==> config.mk <==
export PLATFORM = asap7
export DESIGN_NAME = seq_det_ctrl_flat
export DESIGN_NICKNAME = d
export VERILOG_FILES = /design/src/rtl/seq_det_pkg.sv /design/src/rtl/seq_det_if.sv /design/src/rtl/seq_det_core.sv /design/src/rtl/seq_det_ctrl.sv /design/src/flat_wrapper.sv
export SDC_FILE = /design/constraint.sdc
export NUM_CORES = 1
export LEC_CHECK = 0
export BUFFER_PORTS_ARGS = -buffer_cell BUFx2_ASAP7_75t_R
export CAP_MARGIN = 0
export CORE_ASPECT_RATIO = 1.2
export CORE_MARGIN = 3
export CORE_UTILIZATION = 55
export CORNER = TC
export CTS_CLUSTER_SIZE = 40
export DETAILED_ROUTE_END_ITERATION = 6
export PLACE_DENSITY = 0.78
export SETUP_SLACK_MARGIN = 15.0
export SLEW_MARGIN = 20
export SYNTH_ARGS = -nofsm -noshare
export SYNTH_HDL_FRONTEND = slang
export SYNTH_SLANG_ARGS = --single-unit
==> constraint.sdc <==
# times in ps, capacitances in fF
create_clock -name clk -period 425 [get_ports clk]
set_input_delay 85 -clock clk [delete_from_list [all_inputs] [get_ports clk]]
set_output_delay 85 -clock clk [all_outputs]
set_load 2 [all_outputs]
==> src/rtl/seq_det_pkg.sv <==
// Shared types and helpers for the programmable serial pattern detector.
// Latency: n/a (types and constants only).
// Backpressure: n/a.
package seq_det_pkg;

    typedef enum logic [1:0] {
        ST_IDLE = 2'd0,
        ST_RUN  = 2'd1,
        ST_DONE = 2'd2
    } state_t;

    localparam int MAX_LEN_DEF = 8;
    localparam int CNT_W_DEF   = 8;

    // Width needed to hold a pattern length of 0..max_len.
    function automatic int len_w(input int max_len);
        return $clog2(max_len + 1);
    endfunction

endpackage

==> src/rtl/seq_det_if.sv <==
// Control/config and serial-stream bundle between software side and detector.
// Latency: n/a (wires only).
// Backpressure: none; din is qualified by din_valid, no ready path.
// master: drives config, start/abort and the serial stream; observes status.
// slave : the detector; receives the above and drives match/count/status.
interface seq_det_if #(
    parameter int MAX_LEN = 8,
    parameter int CNT_W   = 8
);
    localparam int LW = $clog2(MAX_LEN + 1);

    logic               cfg_we;
    logic [MAX_LEN-1:0] cfg_pattern;
    logic [LW-1:0]      cfg_len;
    logic               cfg_overlap;
    logic [CNT_W-1:0]   cfg_target;
    logic               start;
    logic               abort;
    logic               din;
    logic               din_valid;
    logic               match;
    logic [CNT_W-1:0]   match_cnt;
    logic               busy;
    logic               done;
    logic               cfg_err;

    modport master (
        output cfg_we, cfg_pattern, cfg_len, cfg_overlap, cfg_target,
        output start, abort, din, din_valid,
        input  match, match_cnt, busy, done, cfg_err
    );

    modport slave (
        input  cfg_we, cfg_pattern, cfg_len, cfg_overlap, cfg_target,
        input  start, abort, din, din_valid,
        output match, match_cnt, busy, done, cfg_err
    );

endinterface

==> src/rtl/seq_det_core.sv <==
// Shift-register pattern matcher: history, fill count, masked compare.
// Latency: hit is registered, 1 cycle after the completing valid bit.
// Backpressure: none; every din_valid bit is consumed while en is high.
// Ports: clk/rst, clear (restart history), en (run window), kill (drop a
// hit this cycle), din/din_valid, cfg_* (pattern, length, overlap),
// hit_nxt (combinational hit for the controller), hit (registered pulse).
module seq_det_core
    import seq_det_pkg::*;
#(
    parameter int MAX_LEN = MAX_LEN_DEF,
    parameter int LW      = len_w(MAX_LEN)
) (
    input  logic               clk,
    input  logic               rst,
    input  logic               clear,
    input  logic               en,
    input  logic               kill,
    input  logic               din,
    input  logic               din_valid,
    input  logic [MAX_LEN-1:0] cfg_pattern,
    input  logic [LW-1:0]      cfg_len,
    input  logic               cfg_overlap,
    output logic               hit_nxt,
    output logic               hit
);

    logic [MAX_LEN-1:0] hist_q, hist_d, hist_sh, mask;
    logic [LW-1:0]      fill_q, fill_d, fill_inc;
    logic               hit_q, hit_d;
    logic               cmp_hit;

    always_comb begin
        hist_sh  = {hist_q[MAX_LEN-2:0], din};
        fill_inc = (fill_q >= LW'(MAX_LEN)) ? fill_q : fill_q + 1'b1;
        for (int i = 0; i < MAX_LEN; i++) begin
            mask[i] = (i < int'(cfg_len));
        end
        // Compare only the low cfg_len bits, and only once enough bits
        // have arrived since the last clear / non-overlapping match.
        cmp_hit = ((hist_sh & mask) == (cfg_pattern & mask)) && (fill_inc >= cfg_len);
        hit_nxt = en && din_valid && cmp_hit && !kill;

        hist_d = hist_q;
        fill_d = fill_q;
        hit_d  = hit_nxt;
        if (clear) begin
            hist_d = '0;
            fill_d = '0;
            hit_d  = 1'b0;
        end else if (en && din_valid) begin
            hist_d = hist_sh;
            // Non-overlap: forget the matched bits so the next match needs
            // a full fresh pattern.
            fill_d = (cmp_hit && !cfg_overlap) ? '0 : fill_inc;
        end
    end

    always_ff @(posedge clk) begin
        if (rst) begin
            hist_q <= '0;
            fill_q <= '0;
            hit_q  <= 1'b0;
        end else begin
            hist_q <= hist_d;
            fill_q <= fill_d;
            hit_q  <= hit_d;
        end
    end

    assign hit = hit_q;

endmodule

==> src/rtl/seq_det_ctrl.sv <==
// Run controller: config regs, IDLE/RUN/DONE FSM, match counter, target stop.
// Latency: all outputs registered; match/count/DONE 1 cycle after the bit.
// Backpressure: none; config writes outside IDLE are rejected with cfg_err.
// Ports: clk, rst (sync, active-high), bus (seq_det_if.slave) carrying
// config, start/abort, serial din/din_valid and match/count/status.
module seq_det_ctrl
    import seq_det_pkg::*;
#(
    parameter int MAX_LEN = MAX_LEN_DEF,
    parameter int CNT_W   = CNT_W_DEF
) (
    input  logic   clk,
    input  logic   rst,
    seq_det_if.slave bus
);

    localparam int LW = len_w(MAX_LEN);

    state_t             state_q, state_d;
    logic [MAX_LEN-1:0] pat_q, pat_d;
    logic [LW-1:0]      len_q, len_d;
    logic               ovl_q, ovl_d;
    logic [CNT_W-1:0]   tgt_q, tgt_d;
    logic [CNT_W-1:0]   cnt_q, cnt_d, cnt_inc;
    logic               busy_q, busy_d;
    logic               done_q, done_d;
    logic               err_q, err_d;
    logic               cfg_ok, start_ok, tgt_hit;
    logic               hit_nxt, hit;

    seq_det_core #(
        .MAX_LEN (MAX_LEN),
        .LW      (LW)
    ) u_core (
        .clk         (clk),
        .rst         (rst),
        .clear       (start_ok),
        .en          (state_q == ST_RUN),
        .kill        (bus.abort),
        .din         (bus.din),
        .din_valid   (bus.din_valid),
        .cfg_pattern (pat_q),
        .cfg_len     (len_q),
        .cfg_overlap (ovl_q),
        .hit_nxt     (hit_nxt),
        .hit         (hit)
    );

    always_comb begin
        cfg_ok   = bus.cfg_we && (state_q == ST_IDLE) &&
                   (bus.cfg_len != '0) && (bus.cfg_len <= LW'(MAX_LEN));
        // abort has priority over start; start is only meaningful outside RUN.
        start_ok = bus.start && !bus.abort && (state_q != ST_RUN);
        // Target 0 means unlimited, so the counter saturates instead of wrapping.
        cnt_inc  = (cnt_q == '1) ? cnt_q : cnt_q + 1'b1;
        tgt_hit  = hit_nxt && (tgt_q != '0) && (cnt_inc == tgt_q);

        pat_d = pat_q;
        len_d = len_q;
        ovl_d = ovl_q;
        tgt_d = tgt_q;
        if (cfg_ok) begin
            pat_d = bus.cfg_pattern;
            len_d = bus.cfg_len;
            ovl_d = bus.cfg_overlap;
            tgt_d = bus.cfg_target;
        end
        err_d = bus.cfg_we && !cfg_ok;

        state_d = state_q;
        case (state_q)
            ST_IDLE: if (start_ok) state_d = ST_RUN;
            ST_RUN: begin
                if (bus.abort)    state_d = ST_IDLE;
                else if (tgt_hit) state_d = ST_DONE;
            end
            ST_DONE: begin
                if (bus.abort)    state_d = ST_IDLE;
                else if (start_ok) state_d = ST_RUN;
            end
            default: state_d = ST_IDLE;
        endcase

        cnt_d = cnt_q;
        if (start_ok)     cnt_d = '0;
        else if (hit_nxt) cnt_d = cnt_inc;

        busy_d = (state_d == ST_RUN);
        done_d = (state_d == ST_DONE);
    end

    always_ff @(posedge clk) begin
        if (rst) begin
            state_q <= ST_IDLE;
            pat_q   <= '0;
            len_q   <= LW'(1);
            ovl_q   <= 1'b0;
            tgt_q   <= '0;
            cnt_q   <= '0;
            busy_q  <= 1'b0;
            done_q  <= 1'b0;
            err_q   <= 1'b0;
        end else begin
            state_q <= state_d;
            pat_q   <= pat_d;
            len_q   <= len_d;
            ovl_q   <= ovl_d;
            tgt_q   <= tgt_d;
            cnt_q   <= cnt_d;
            busy_q  <= busy_d;
            done_q  <= done_d;
            err_q   <= err_d;
        end
    end

    assign bus.match     = hit;
    assign bus.match_cnt = cnt_q;
    assign bus.busy      = busy_q;
    assign bus.done      = done_q;
    assign bus.cfg_err   = err_q;

endmodule

==> src/flat_wrapper.sv <==
// flat-port wrapper written by rule: the top's interface ports become plain ports
module seq_det_ctrl_flat import seq_det_pkg::*;
#(
    parameter int MAX_LEN = MAX_LEN_DEF,
    parameter int CNT_W   = CNT_W_DEF
)
  (clk, rst, bus_cfg_we, bus_cfg_pattern, bus_cfg_len, bus_cfg_overlap, bus_cfg_target, bus_start, bus_abort, bus_din, bus_din_valid, bus_match, bus_match_cnt, bus_busy, bus_done, bus_cfg_err);
  seq_det_if #(.MAX_LEN(MAX_LEN), .CNT_W(CNT_W)) bus_i ();
  input  logic clk;
  input  logic rst;
  input wire logic [$bits(bus_i.cfg_we)-1:0] bus_cfg_we;
  input wire logic [$bits(bus_i.cfg_pattern)-1:0] bus_cfg_pattern;
  input wire logic [$bits(bus_i.cfg_len)-1:0] bus_cfg_len;
  input wire logic [$bits(bus_i.cfg_overlap)-1:0] bus_cfg_overlap;
  input wire logic [$bits(bus_i.cfg_target)-1:0] bus_cfg_target;
  input wire logic [$bits(bus_i.start)-1:0] bus_start;
  input wire logic [$bits(bus_i.abort)-1:0] bus_abort;
  input wire logic [$bits(bus_i.din)-1:0] bus_din;
  input wire logic [$bits(bus_i.din_valid)-1:0] bus_din_valid;
  output wire logic [$bits(bus_i.match)-1:0] bus_match;
  output wire logic [$bits(bus_i.match_cnt)-1:0] bus_match_cnt;
  output wire logic [$bits(bus_i.busy)-1:0] bus_busy;
  output wire logic [$bits(bus_i.done)-1:0] bus_done;
  output wire logic [$bits(bus_i.cfg_err)-1:0] bus_cfg_err;
  assign bus_i.cfg_we = bus_cfg_we;
  assign bus_i.cfg_pattern = bus_cfg_pattern;
  assign bus_i.cfg_len = bus_cfg_len;
  assign bus_i.cfg_overlap = bus_cfg_overlap;
  assign bus_i.cfg_target = bus_cfg_target;
  assign bus_i.start = bus_start;
  assign bus_i.abort = bus_abort;
  assign bus_i.din = bus_din;
  assign bus_i.din_valid = bus_din_valid;
  assign bus_match = bus_i.match;
  assign bus_match_cnt = bus_i.match_cnt;
  assign bus_busy = bus_i.busy;
  assign bus_done = bus_i.done;
  assign bus_cfg_err = bus_i.cfg_err;
  seq_det_ctrl #(.MAX_LEN(MAX_LEN), .CNT_W(CNT_W)) u_core (.clk(clk), .rst(rst), .bus(bus_i));
endmodule
### After elaboration in Yosys (flattened, before gate mapping)

Cells that the tools add are included.

* multipliers: 0
* $lt $le $gt $ge: 11
* add/subtract/negate cells: 2
* divide/modulo/power cells: 0
* bitwise gates (word level): 2
* reductions and logical operators: 20
* shifts and indexed selects: 0
* equal/unequal tests: 8
* muxes and demuxes: 8

Operators by type and width (number)
* $and 8x8->8: 2
* $eq 8x8->1: 2
* $lt 3x4->1 const A: 4
* $logic_and 1x1->1: 13
* $add 8x1->8 const B: 1
* $eq 8x8->1 const B: 1
* $lt 1x4->1 const A: 2
* $lt 2x4->1 const A: 2
* $mux 2: 4
* $mux 4: 2
* $mux 8: 1
* $reduce_bool 8->1: 1
* $pmux 2 s3: 1
* $add 4x1->4 const B: 1
* $eq 2x1->1 const B: 2
* $eq 2x2->1 const B: 2
* $ge 4x4->1: 1
* $ge 4x4->1 const B: 1
* $le 4x4->1 const B: 1
* $reduce_bool 4->1: 1
* $logic_not 1->1: 3
* $logic_not 2->1: 1
* $ne 2x1->1 const B: 1
* $reduce_or 2->1: 1

* bits in read-only memories: 0
* memory bits (writable): 0
* register bits after elaboration: 46
* word-level logic and storage cells: 63
* bits in latches: 0
* memories: 0
* input bits: 28

### Logic depth before layout (Yosys ltp)

Gate-level depths: netlist of the first run.

* word-level depth: 12
* depth in mapped cells: 8

### Cells and area by module

Synthesis of the first run repeated with hierarchy kept, for this count alone.

* cells, all modules: 309
* area, all modules: 38.214 sq um

Modules (own cells, without submodules)
* seq_det_ctrl: instances 1, cells each 197, sequential area each 9.331 sq um, area an instance 24.859 sq um
* seq_det_core: instances 1, cells each 112, sequential area each 3.499 sq um, area an instance 13.355 sq um

### Worst setup path before layout of the first run

No wires, ideal clock.

* path type: register to register
* start: register u_core.u_core.fill_q[3]
* end: register u_core.u_core.fill_q[1]
* arrival time: 281.5 ps
* cell stages (with the launch flop): 8
* path buffers: 1
* setup slack: 123.2 ps
* period minus slack after synthesis: 301.8 ps
* cells stage by stage: DFFHQNx1 INVx3 OR4x1 AO32x1 OR3x2 BUFx6f NAND3x1 AO32x2

* word-level cells in the longest chain between the ends: 6
* elaborated cells between the ends (all ways): 7
* those cells by class: add/sub: 1; order compare: 2; mux: 2; reduce/logical: 2

RTL lines
* start, declared: line seq_det_core.sv:28 `logic [LW-1:0] fill_q, fill_d, fill_inc;`
* start signal, assigned: line seq_det_core.sv:65 `fill_q <= fill_d;`
* $add 4x1->4 or $ge 4x4->1 (tied branches): line seq_det_core.sv:34 `fill_inc = (fill_q >= LW'(MAX_LEN)) ? fill_q : fill_q + 1'b1;`
* $mux 4 (*): line seq_det_core.sv:34
* $ge 4x4->1: line seq_det_core.sv:40 `cmp_hit = ((hist_sh & mask) == (cfg_pattern & mask)) && (fill_inc >= cfg_len);`
* $logic_and 1x1->1: line seq_det_core.sv:40
* $logic_and 1x1->1: line seq_det_core.sv:54 `fill_d = (cmp_hit && !cfg_overlap) ? '0 : fill_inc;`
* $mux 4 (*): line seq_det_core.sv:54

Every way passes the cells marked *; elsewhere a longest branch is shown, timed or not.
A chain may end at the register's enable or synchronous reset.

### Worst setup path after layout of the first run

* start: register u_core.len_q[3]
* end: register u_core.done_q (netlist: u_core.bus.done)

* word-level cells in the longest chain between the ends: 12
* elaborated cells between the ends (all ways): 21
* those cells by class: order compare: 9; eq/ne: 2; mux: 3; bitwise: 2; reduce/logical: 5

RTL lines
* start, declared: line seq_det_ctrl.sv:21 `logic [LW-1:0] len_q, len_d;`
* start signal, assigned: line seq_det_ctrl.sv:106 `len_q <= len_d;`
* $lt 1x4->1, or another cell as far along: line seq_det_core.sv:36 `mask[i] = (i < int'(cfg_len));`
* $and 8x8->8: line seq_det_core.sv:40
* $eq 8x8->1: line seq_det_core.sv:40
* $logic_and 1x1->1 (*): line seq_det_core.sv:40
* $logic_and 1x1->1 (*) (2 in series): line seq_det_core.sv:41 `hit_nxt = en && din_valid && cmp_hit && !kill;`
* $logic_and 1x1->1 (*) (2 in series): line seq_det_ctrl.sv:56 `tgt_hit = hit_nxt && (tgt_q != '0) && (cnt_inc == tgt_q);`
* $mux 2 (*): line seq_det_ctrl.sv:75 `else if (tgt_hit) state_d = ST_DONE;`
* $mux 2 (*): line seq_det_ctrl.sv:74 `if (bus.abort) state_d = ST_IDLE;`
* $pmux 2 s3 (*): line seq_det_ctrl.sv:71 `case (state_q)`
* $eq 2x2->1 (*): line seq_det_ctrl.sv:89 `done_d = (state_d == ST_DONE);`
* end signal, assigned: line seq_det_ctrl.sv:111 `done_q <= done_d;`
* end, declared: line seq_det_ctrl.sv:26 `logic done_q, done_d;`

Marks and branches as above.

==> metrics.csv, run 1 <==
metric,value,unit
pwr_density_cell,6690,nW/um2
insertion_delay,59,ps
fin_crit,346,ps
floorplan.initialDensity,58.5,%
syn_area,40.5,um2
die_w,13.8,um
hold_viol,0,
cts_htree_levels,2,
status,"complete, no violations",
cts-root-buf,BUFx2,
drc,0,
syn_inst,311,
fin_nets,366,
rr_startpoint,u_core.len_q[3],
fin_skew,7.75,ps
vdd_drop_max,0.00215,V
grt_pass1_wl,1350,um
route.m3.wl,386,um
die_area,213,um2
grt_max_degree,32,
crit_type,register to register,
syn2layout_area_growth,10.3,%
n_fill_cell,393,
cp-endpoint,u_core.bus.done,
syn_nets,339,
grt-ovfl-total,0,
synth_fa_ha_area_share,0,%
rsz0062_at_grt,false,
viasPerCell,7.37,
yosys_warnings,1,
m2Wirelength,328,um
synth_xor_area_share,4.35,%
timing.fmax,2.89,GHz
crit_arrival,394,ps
diodes,0,
cts_hold_buf,0,
r2r_cells,6,
vias,2986,
maxSlewViolCount,0,
design_power_total,299,uW
coreArea,69.3,um2
hold_start,bus_cfg_we,
r2r_end,u_core.bus.done,
area.sequential,12.8,um2
ys_seq_area_share,31.6,%
fin_setup_tns,0,ps
cts.sinks,44,
final.setup.worst_slack,79.0,ps
clk_path_buf_depth,2,
dp_hpwl,681,um
setup_viol,0,
mostFrequentLayoutCells,"44 x BUFx2, 44 x DFFHQNx1, 34 x OA211x2",
r2r_slack,79,ps
wl_m4,127,um
synth_ff_type,DFFHQNx1,
tightest_slew,141,ps
min_path_type,input port to register,
drive_above_1_share,40.4,%
synth_seq_cells,44,
dpl_worst_slack,73.0,ps
gr-usage-all-layers,4.73,%
post-cts-setup-buffers,0,
routed_wl,857,um
startpoint_type,register,
drt_pass1_iterations,4,
portBuffers,39,
die_h,15.4,um
cts_tree,done,
finalCritPeriodShare,81.4,%
drtIter0Drc,167,
slew_headroom,56.1,%
multi_input_area,24.2,um2
cts.repair.resized,0,
row_count,33,
gp_congestion,0.561,
synthDistinctLibCells,44,
cp_max_fo,11,
synth_compound_area_share,30.0,%
p_leak,0.0390,uW
synth_comb_area_leader,compound AO/OA/AOI/OAI gates,
cts.clk_slew.worst_paths,46,ps
avgSynthCellArea,0.130,um2
synthSimpleGateAreaFrac,25.2,%
cts_made_buffers,5,
cp_data_required_time,473,ps
async_reset_ff_share,0,%
cp-end-kind,register,
first_global_vias,2679,
cap_violations,0,
antenna_left,0,
pin_count,40,
wire_per_inst,2.12,um
cp-startpoint,u_core.len_q[3],
## state kept, by name, summed over array words and instances (netlist names)
register / count
u_core.pat_q: 8
u_core.u_core.hit: 1
u_core.tgt_q: 8
u_core.ovl_q: 1
u_core.u_core.fill_q: 4
u_core.bus.busy: 1
u_core.u_core.hist_q: 7
u_core.len_q: 4
u_core.bus.done: 1
u_core.bus.match_cnt: 8
u_core.bus.cfg_err: 1
## metal layers
layer	GRT usage [%]	up-vias	part of all wire [%]
M1	-	1180	-
M4	2.87	17	15
M3	8.62	185	45
M5	1.01	0	1.8
M2	10.6	1604	38
M7	0	-	0
M6	0	0	0
## worst min-delay path by stage
stage	slack [ps]	endpoint	cells past startpoint
2_1_floorplan	72	u_core.bus.match_cnt[2]	2
3_3_place_gp	77	u_core.bus.match_cnt[2]	1
3_5_place_dp	79	u_core.bus.match_cnt[2]	1
4_1_cts	39	u_core.bus.cfg_err	2
5_1_grt	37	u_core.bus.cfg_err	2
6_report	40	u_core.bus.cfg_err	2
## metrics by stage
step | hold slack, ps | std cells | instance area [um2] | util [%]
floorplan | 71.6 | 311 | 40.5 | -
global placement | 76.9 | 397 | 43.4 | 62.6
detailed placement | 78.7 | 397 | 43.4 | 62.6
CTS | 38.5 | 405 | 44.7 | 64.5
global route | 37.0 | 405 | 44.7 | 64.5
finish | 39.9 | 405 | 44.7 | 64.5
## worst max-delay path: stages (launching register included)
cell and delay (ps):
DFFHQNx1 84, INVx1 35, OA31x2 31, OR4x1 44, AOI211x1 71, AND4x1 46, AO21x2 22
## cells by family after synthesis
kind of cell,count (synthesis)
flip-flops,44
AND/OR/NAND/NOR,105
XOR/XNOR,11
buffers and inverters,53
AO/OA/AOI/OAI,98
## power by group
group | total (uW) | leakage [uW] | switching [uW] | internal [uW]
clock | 106 | 0.00191 | 43.0 | 62.7
sequential | 137 | 0.00977 | 7.33 | 129
combinational | 56.8 | 0.0273 | 26.7 | 30.0
## Yosys cell counts (2+ instances only)
cell | n | share of area, %
AOI21x1 | 6 | 1.7
AND3x1 | 15 | 3.2
AO21x1 | 19 | 4.1
BUFx2 | 8 | 1.4
NOR3x1 | 2 | 0.79
BUFx3 | 4 | 0.86
OA222x2 | 2 | 0.86
AOI221x1 | 4 | 2.0
AO32x2 | 2 | 0.65
INVx1 | 31 | 3.3
AND4x1 | 8 | 2.0
OAI21x1 | 2 | 0.58
AOI211x1 | 3 | 1.3
XNOR2x2 | 5 | 2.0
OR3x1 | 11 | 2.4
NOR2x1 | 8 | 1.7
OR2x2 | 5 | 1.1
NAND2x1 | 30 | 6.5
BUFx4f | 3 | 0.86
OA211x2 | 34 | 9.8
BUFx6f | 5 | 1.8
DFFHQNx1 | 44 | 32
AND2x2 | 4 | 0.86
OAI22x1 | 3 | 1.1
OR5x1 | 2 | 0.58
AND3x2 | 4 | 1.0
AO21x2 | 2 | 0.50
OA21x2 | 11 | 2.8
NAND3x1 | 3 | 1.2
OR3x2 | 3 | 0.76
OA31x2 | 3 | 1.6
XOR2x2 | 6 | 2.4
AO211x2 | 2 | 1.2
OR4x1 | 7 | 1.8
## final cells by class
cell class	instances	area share (%)
multi-input cells	214	54.0
flip-flops and latches	44	28.7
repair buffers	41	6.75
well taps	66	4.30
inverters	32	3.20
clock buffers	8	3.03
Note: power is estimated with default switching activity, not from simulation.
==> run 2, diff against run 1 <==
ABC_AREA = 1   (was not set)
CORE_UTILIZATION = 52   (was 55)
clock period = 300 ps   (was 425 ps; I/O delays follow)
==> run 2 against run 1 <==
Combinational power grew 46%; synthesized cell count shrank 6.4%; clock-buffer cell count is the same; largest cell class unchanged; highest routed layer unchanged; largest power group unchanged; flip-flop and latch count unchanged; first-iteration DRC count fell by 71%; sequential share of layout area fell by 0.075 points.
==> metrics.csv, run 2 <==
metric,value,unit,change
portBuffers,39,,unchanged
startpoint_type,register,,unchanged
cp_slowest_cell,DFFHQNx1,,unchanged
async_reset_ff_share,0,%,unchanged
crit_arrival,333,ps,was 394 ps
pin_count,40,,unchanged
drt_pass1_iterations,2,,was 4
cts.clk_slew.worst_paths,40,ps,was 46 ps
slew_headroom,74.0,%,was 56.1%
row_count,33,,unchanged
synth_top_cell_by_area,DFFHQNx1,,unchanged
die_h,15.3,um,was 15.4 um
cp-endpoint,u_core.bus.busy,,was u_core.bus.done
wire_per_inst,1.67,um,was 2.12 um
synthDistinctLibCells,29,,was 44
die_area,210,um2,was 213 um2
cp-startpoint,u_core.u_core.fill_q[1],,was u_core.len_q[3]
netlist.area_leader.share,34.3,%,was 31.6%
avgSynthCellArea,0.128,um2,was 0.130 um2
mostFrequentLayoutCells,"44 x BUFx2, 42 x DFFHQNx1, 40 x INVx1",,"was 44 x BUFx2, 44 x DFFHQNx1, 34 x OA211x2"
r2r_slack,9,ps,was 79 ps
fin_setup_tns,0,ps,unchanged
cp_data_required_time,342,ps,was 473 ps
clk_path_buf_depth,2,,unchanged
diodes,0,,unchanged
gp_congestion,0.528,,was 0.561
cts_made_buffers,5,,unchanged
gr-usage-all-layers,4.09,%,was 4.73%
synthTopCellsByArea,"DFFHQNx1 34%, AOI21x1 7.8%, NAND2x1 6.6%",,"was DFFHQNx1 32%, OA211x2 9.8%, NAND2x1 6.5%"
grt-ovfl-total,0,,unchanged
tightest_slew,83.3,ps,was 141 ps
dp_hpwl,573,um,was 681 um
max_stage_delay,74,ps,was 84 ps
crit_top_cell,OAI21x1,,
syn_inst,291,,was 311
fin_nets,382,,was 366
rsz0062_at_grt,true,,was false
insertion_delay,55,ps,was 59 ps
die_w,13.7,um,was 13.8 um
r2r_cells,9,,was 6
fin_crit,291,ps,was 346 ps
antenna_left,0,,unchanged
coreArea,68.3,um2,was 69.3 um2
vdd_drop_max,0.00223,V,was 0.00215 V
routed_wl,703,um,was 857 um
status,"complete, no violations",,unchanged
crit_type,register to register,,unchanged
fin_skew,4.83,ps,was 7.75 ps
cap_violations,0,,unchanged
synthTopCellsByCount,"44 x DFFHQNx1, 40 x INVx1, 28 x NAND2x1",,"was 44 x DFFHQNx1, 34 x OA211x2, 31 x INVx1"
hold_viol,0,,unchanged
final_common_cell,BUFx2,,
r2r_end,u_core.bus.busy,,was u_core.bus.done
grt_max_degree,21,,was 32
finalCritPeriodShare,96.9,%,was 81.4%
drc,0,,unchanged
crit_chain,"NOR2x2, NAND2x2, XOR2x1, OAI21x1, OAI21x1, NOR3x2, NAND2x2, OAI21x1, AOI21x1",,"was INVx1, OA31x2, OR4x1, AOI211x1, AND4x1, AO21x2"
cts_htree_levels,2,,unchanged
cp-end-kind,register,,unchanged
syn_nets,319,,was 339
setup_viol,0,,unchanged
syn_area,37.4,um2,was 40.5 um2
timing.fmax,3.44,GHz,was 2.89 GHz
ys_seq_area_share,34.3,%,was 31.6%
design_power_total,384,uW,was 299 uW
pwr_density_cell,8540,nW/um2,was 6690 nW/um2
first_global_vias,2407,,was 2679
maxSlewViolCount,0,,unchanged
synth_ff_type,DFFHQNx1,,unchanged
viasPerCell,6.13,,was 7.37
cts-root-buf,BUFx2,,unchanged
drive_above_1_share,41.4,%,was 40.4%
yosysMostFrequentCell,DFFHQNx1,,unchanged
synth_seq_cells,44,,unchanged
drtIter0Drc,49,,was 167
cts.sinks,44,,unchanged
min_path_type,input port to register,,unchanged
cp_max_fo,5,,was 11
cts_tree,done,,unchanged
grt_pass1_wl,1130,um,was 1350 um
p_leak,0.0422,uW,was 0.0390 uW
yosys_warnings,1,,unchanged
syn2layout_area_growth,20.2,%,was 10.3%
rr_startpoint,u_core.u_core.fill_q[1],,was u_core.len_q[3]
vias,2582,,was 2986
floorplan.initialDensity,54.7,%,was 58.5%
## run 2: cell type report
cell class,instances,area (um2)
multi-input combinational,191,21.7
timing repair inverter,1,0.0875
clock buffer,8,0.889
tap,66,1.92
fill,376,23.4
inverter,45,2.19
sequential,44,12.9
timing repair buffer,66,5.32
## run 2: what timing repair did
| item | CTS | global route |
|---|---|---|
| hold buffers | 0 | 0 |
| setup buffers | 7 | 2 |
| resized for setup | 5 | 0 |
| gates cloned | 2 | 0 |
| setup endpoints to repair | 9 | 12 |
| pin swaps | 13 | 4 |
## run 2: cells by family after synthesis
group,Yosys count,synth area share (%)
AOI/OAI and AO/OA,99,28.7
xor gates and xnor gates,16,6.94
buffers and inverters,57,8.66
DFF,44,34.3
and+or+nand+nor,75,21.3
## run 2: metrics by stage
step                      util [%]  cell area (um2)  instances  setup slack (ps)  hold slack, ps
after CTS                     65.5             44.8        419              10.2            14.2
after detailed placement      62.5             42.7        402              7.44            59.3
final                         65.8             44.9        421              9.39            15.4
after floorplan                  -             37.4        291              10.1            54.7
after global placement        62.5             42.7        402              14.9            58.1
after global routing          65.8             44.9        421             -2.41            12.4
## run 2: worst max-delay path: cells and delay by family, from the launching register on
kind             cells  cell delay [ps]
XOR/XNOR             1               33
flip-flops           1               74
AND/OR/NAND/NOR      4               97
AO/OA/AOI/OAI        4               72
## run 2: where the power goes
group	internal [uW]	switching (uW)
logic	40.1	42.6
registers	184	9.98
clock network	50.9	56.2
## run 2: worst min-delay path by stage
stage	cells after the start	slack, ps	to	startpoint
2_1_floorplan	1	55	u_core.bus.busy	rst
6_report	2	15	u_core.bus.busy	rst
4_1_cts	2	14	u_core.bus.done	rst
3_3_place_gp	1	58	u_core.u_core.hist_q[5]	u_core.u_core.hist_q[4]
5_1_grt	2	12	u_core.bus.busy	rst
3_5_place_dp	1	59	u_core.u_core.hist_q[5]	u_core.u_core.hist_q[4]
## run 2: per-layer routing
| layer | part of all wire, % | routed length [um] | global-route usage, % | up-vias |
|---|---|---|---|---|
| M7 | 0 | 0 | 0 | - |
| M6 | 0 | 0 | 0 | 0 |
| M5 | 4.8 | 34 | 1.62 | 0 |
| M4 | 14 | 96 | 2.47 | 21 |
| M3 | 43 | 305 | 7.51 | 128 |
| M2 | 38 | 267 | 8.45 | 1355 |
| M1 | - | - | - | 1078 |
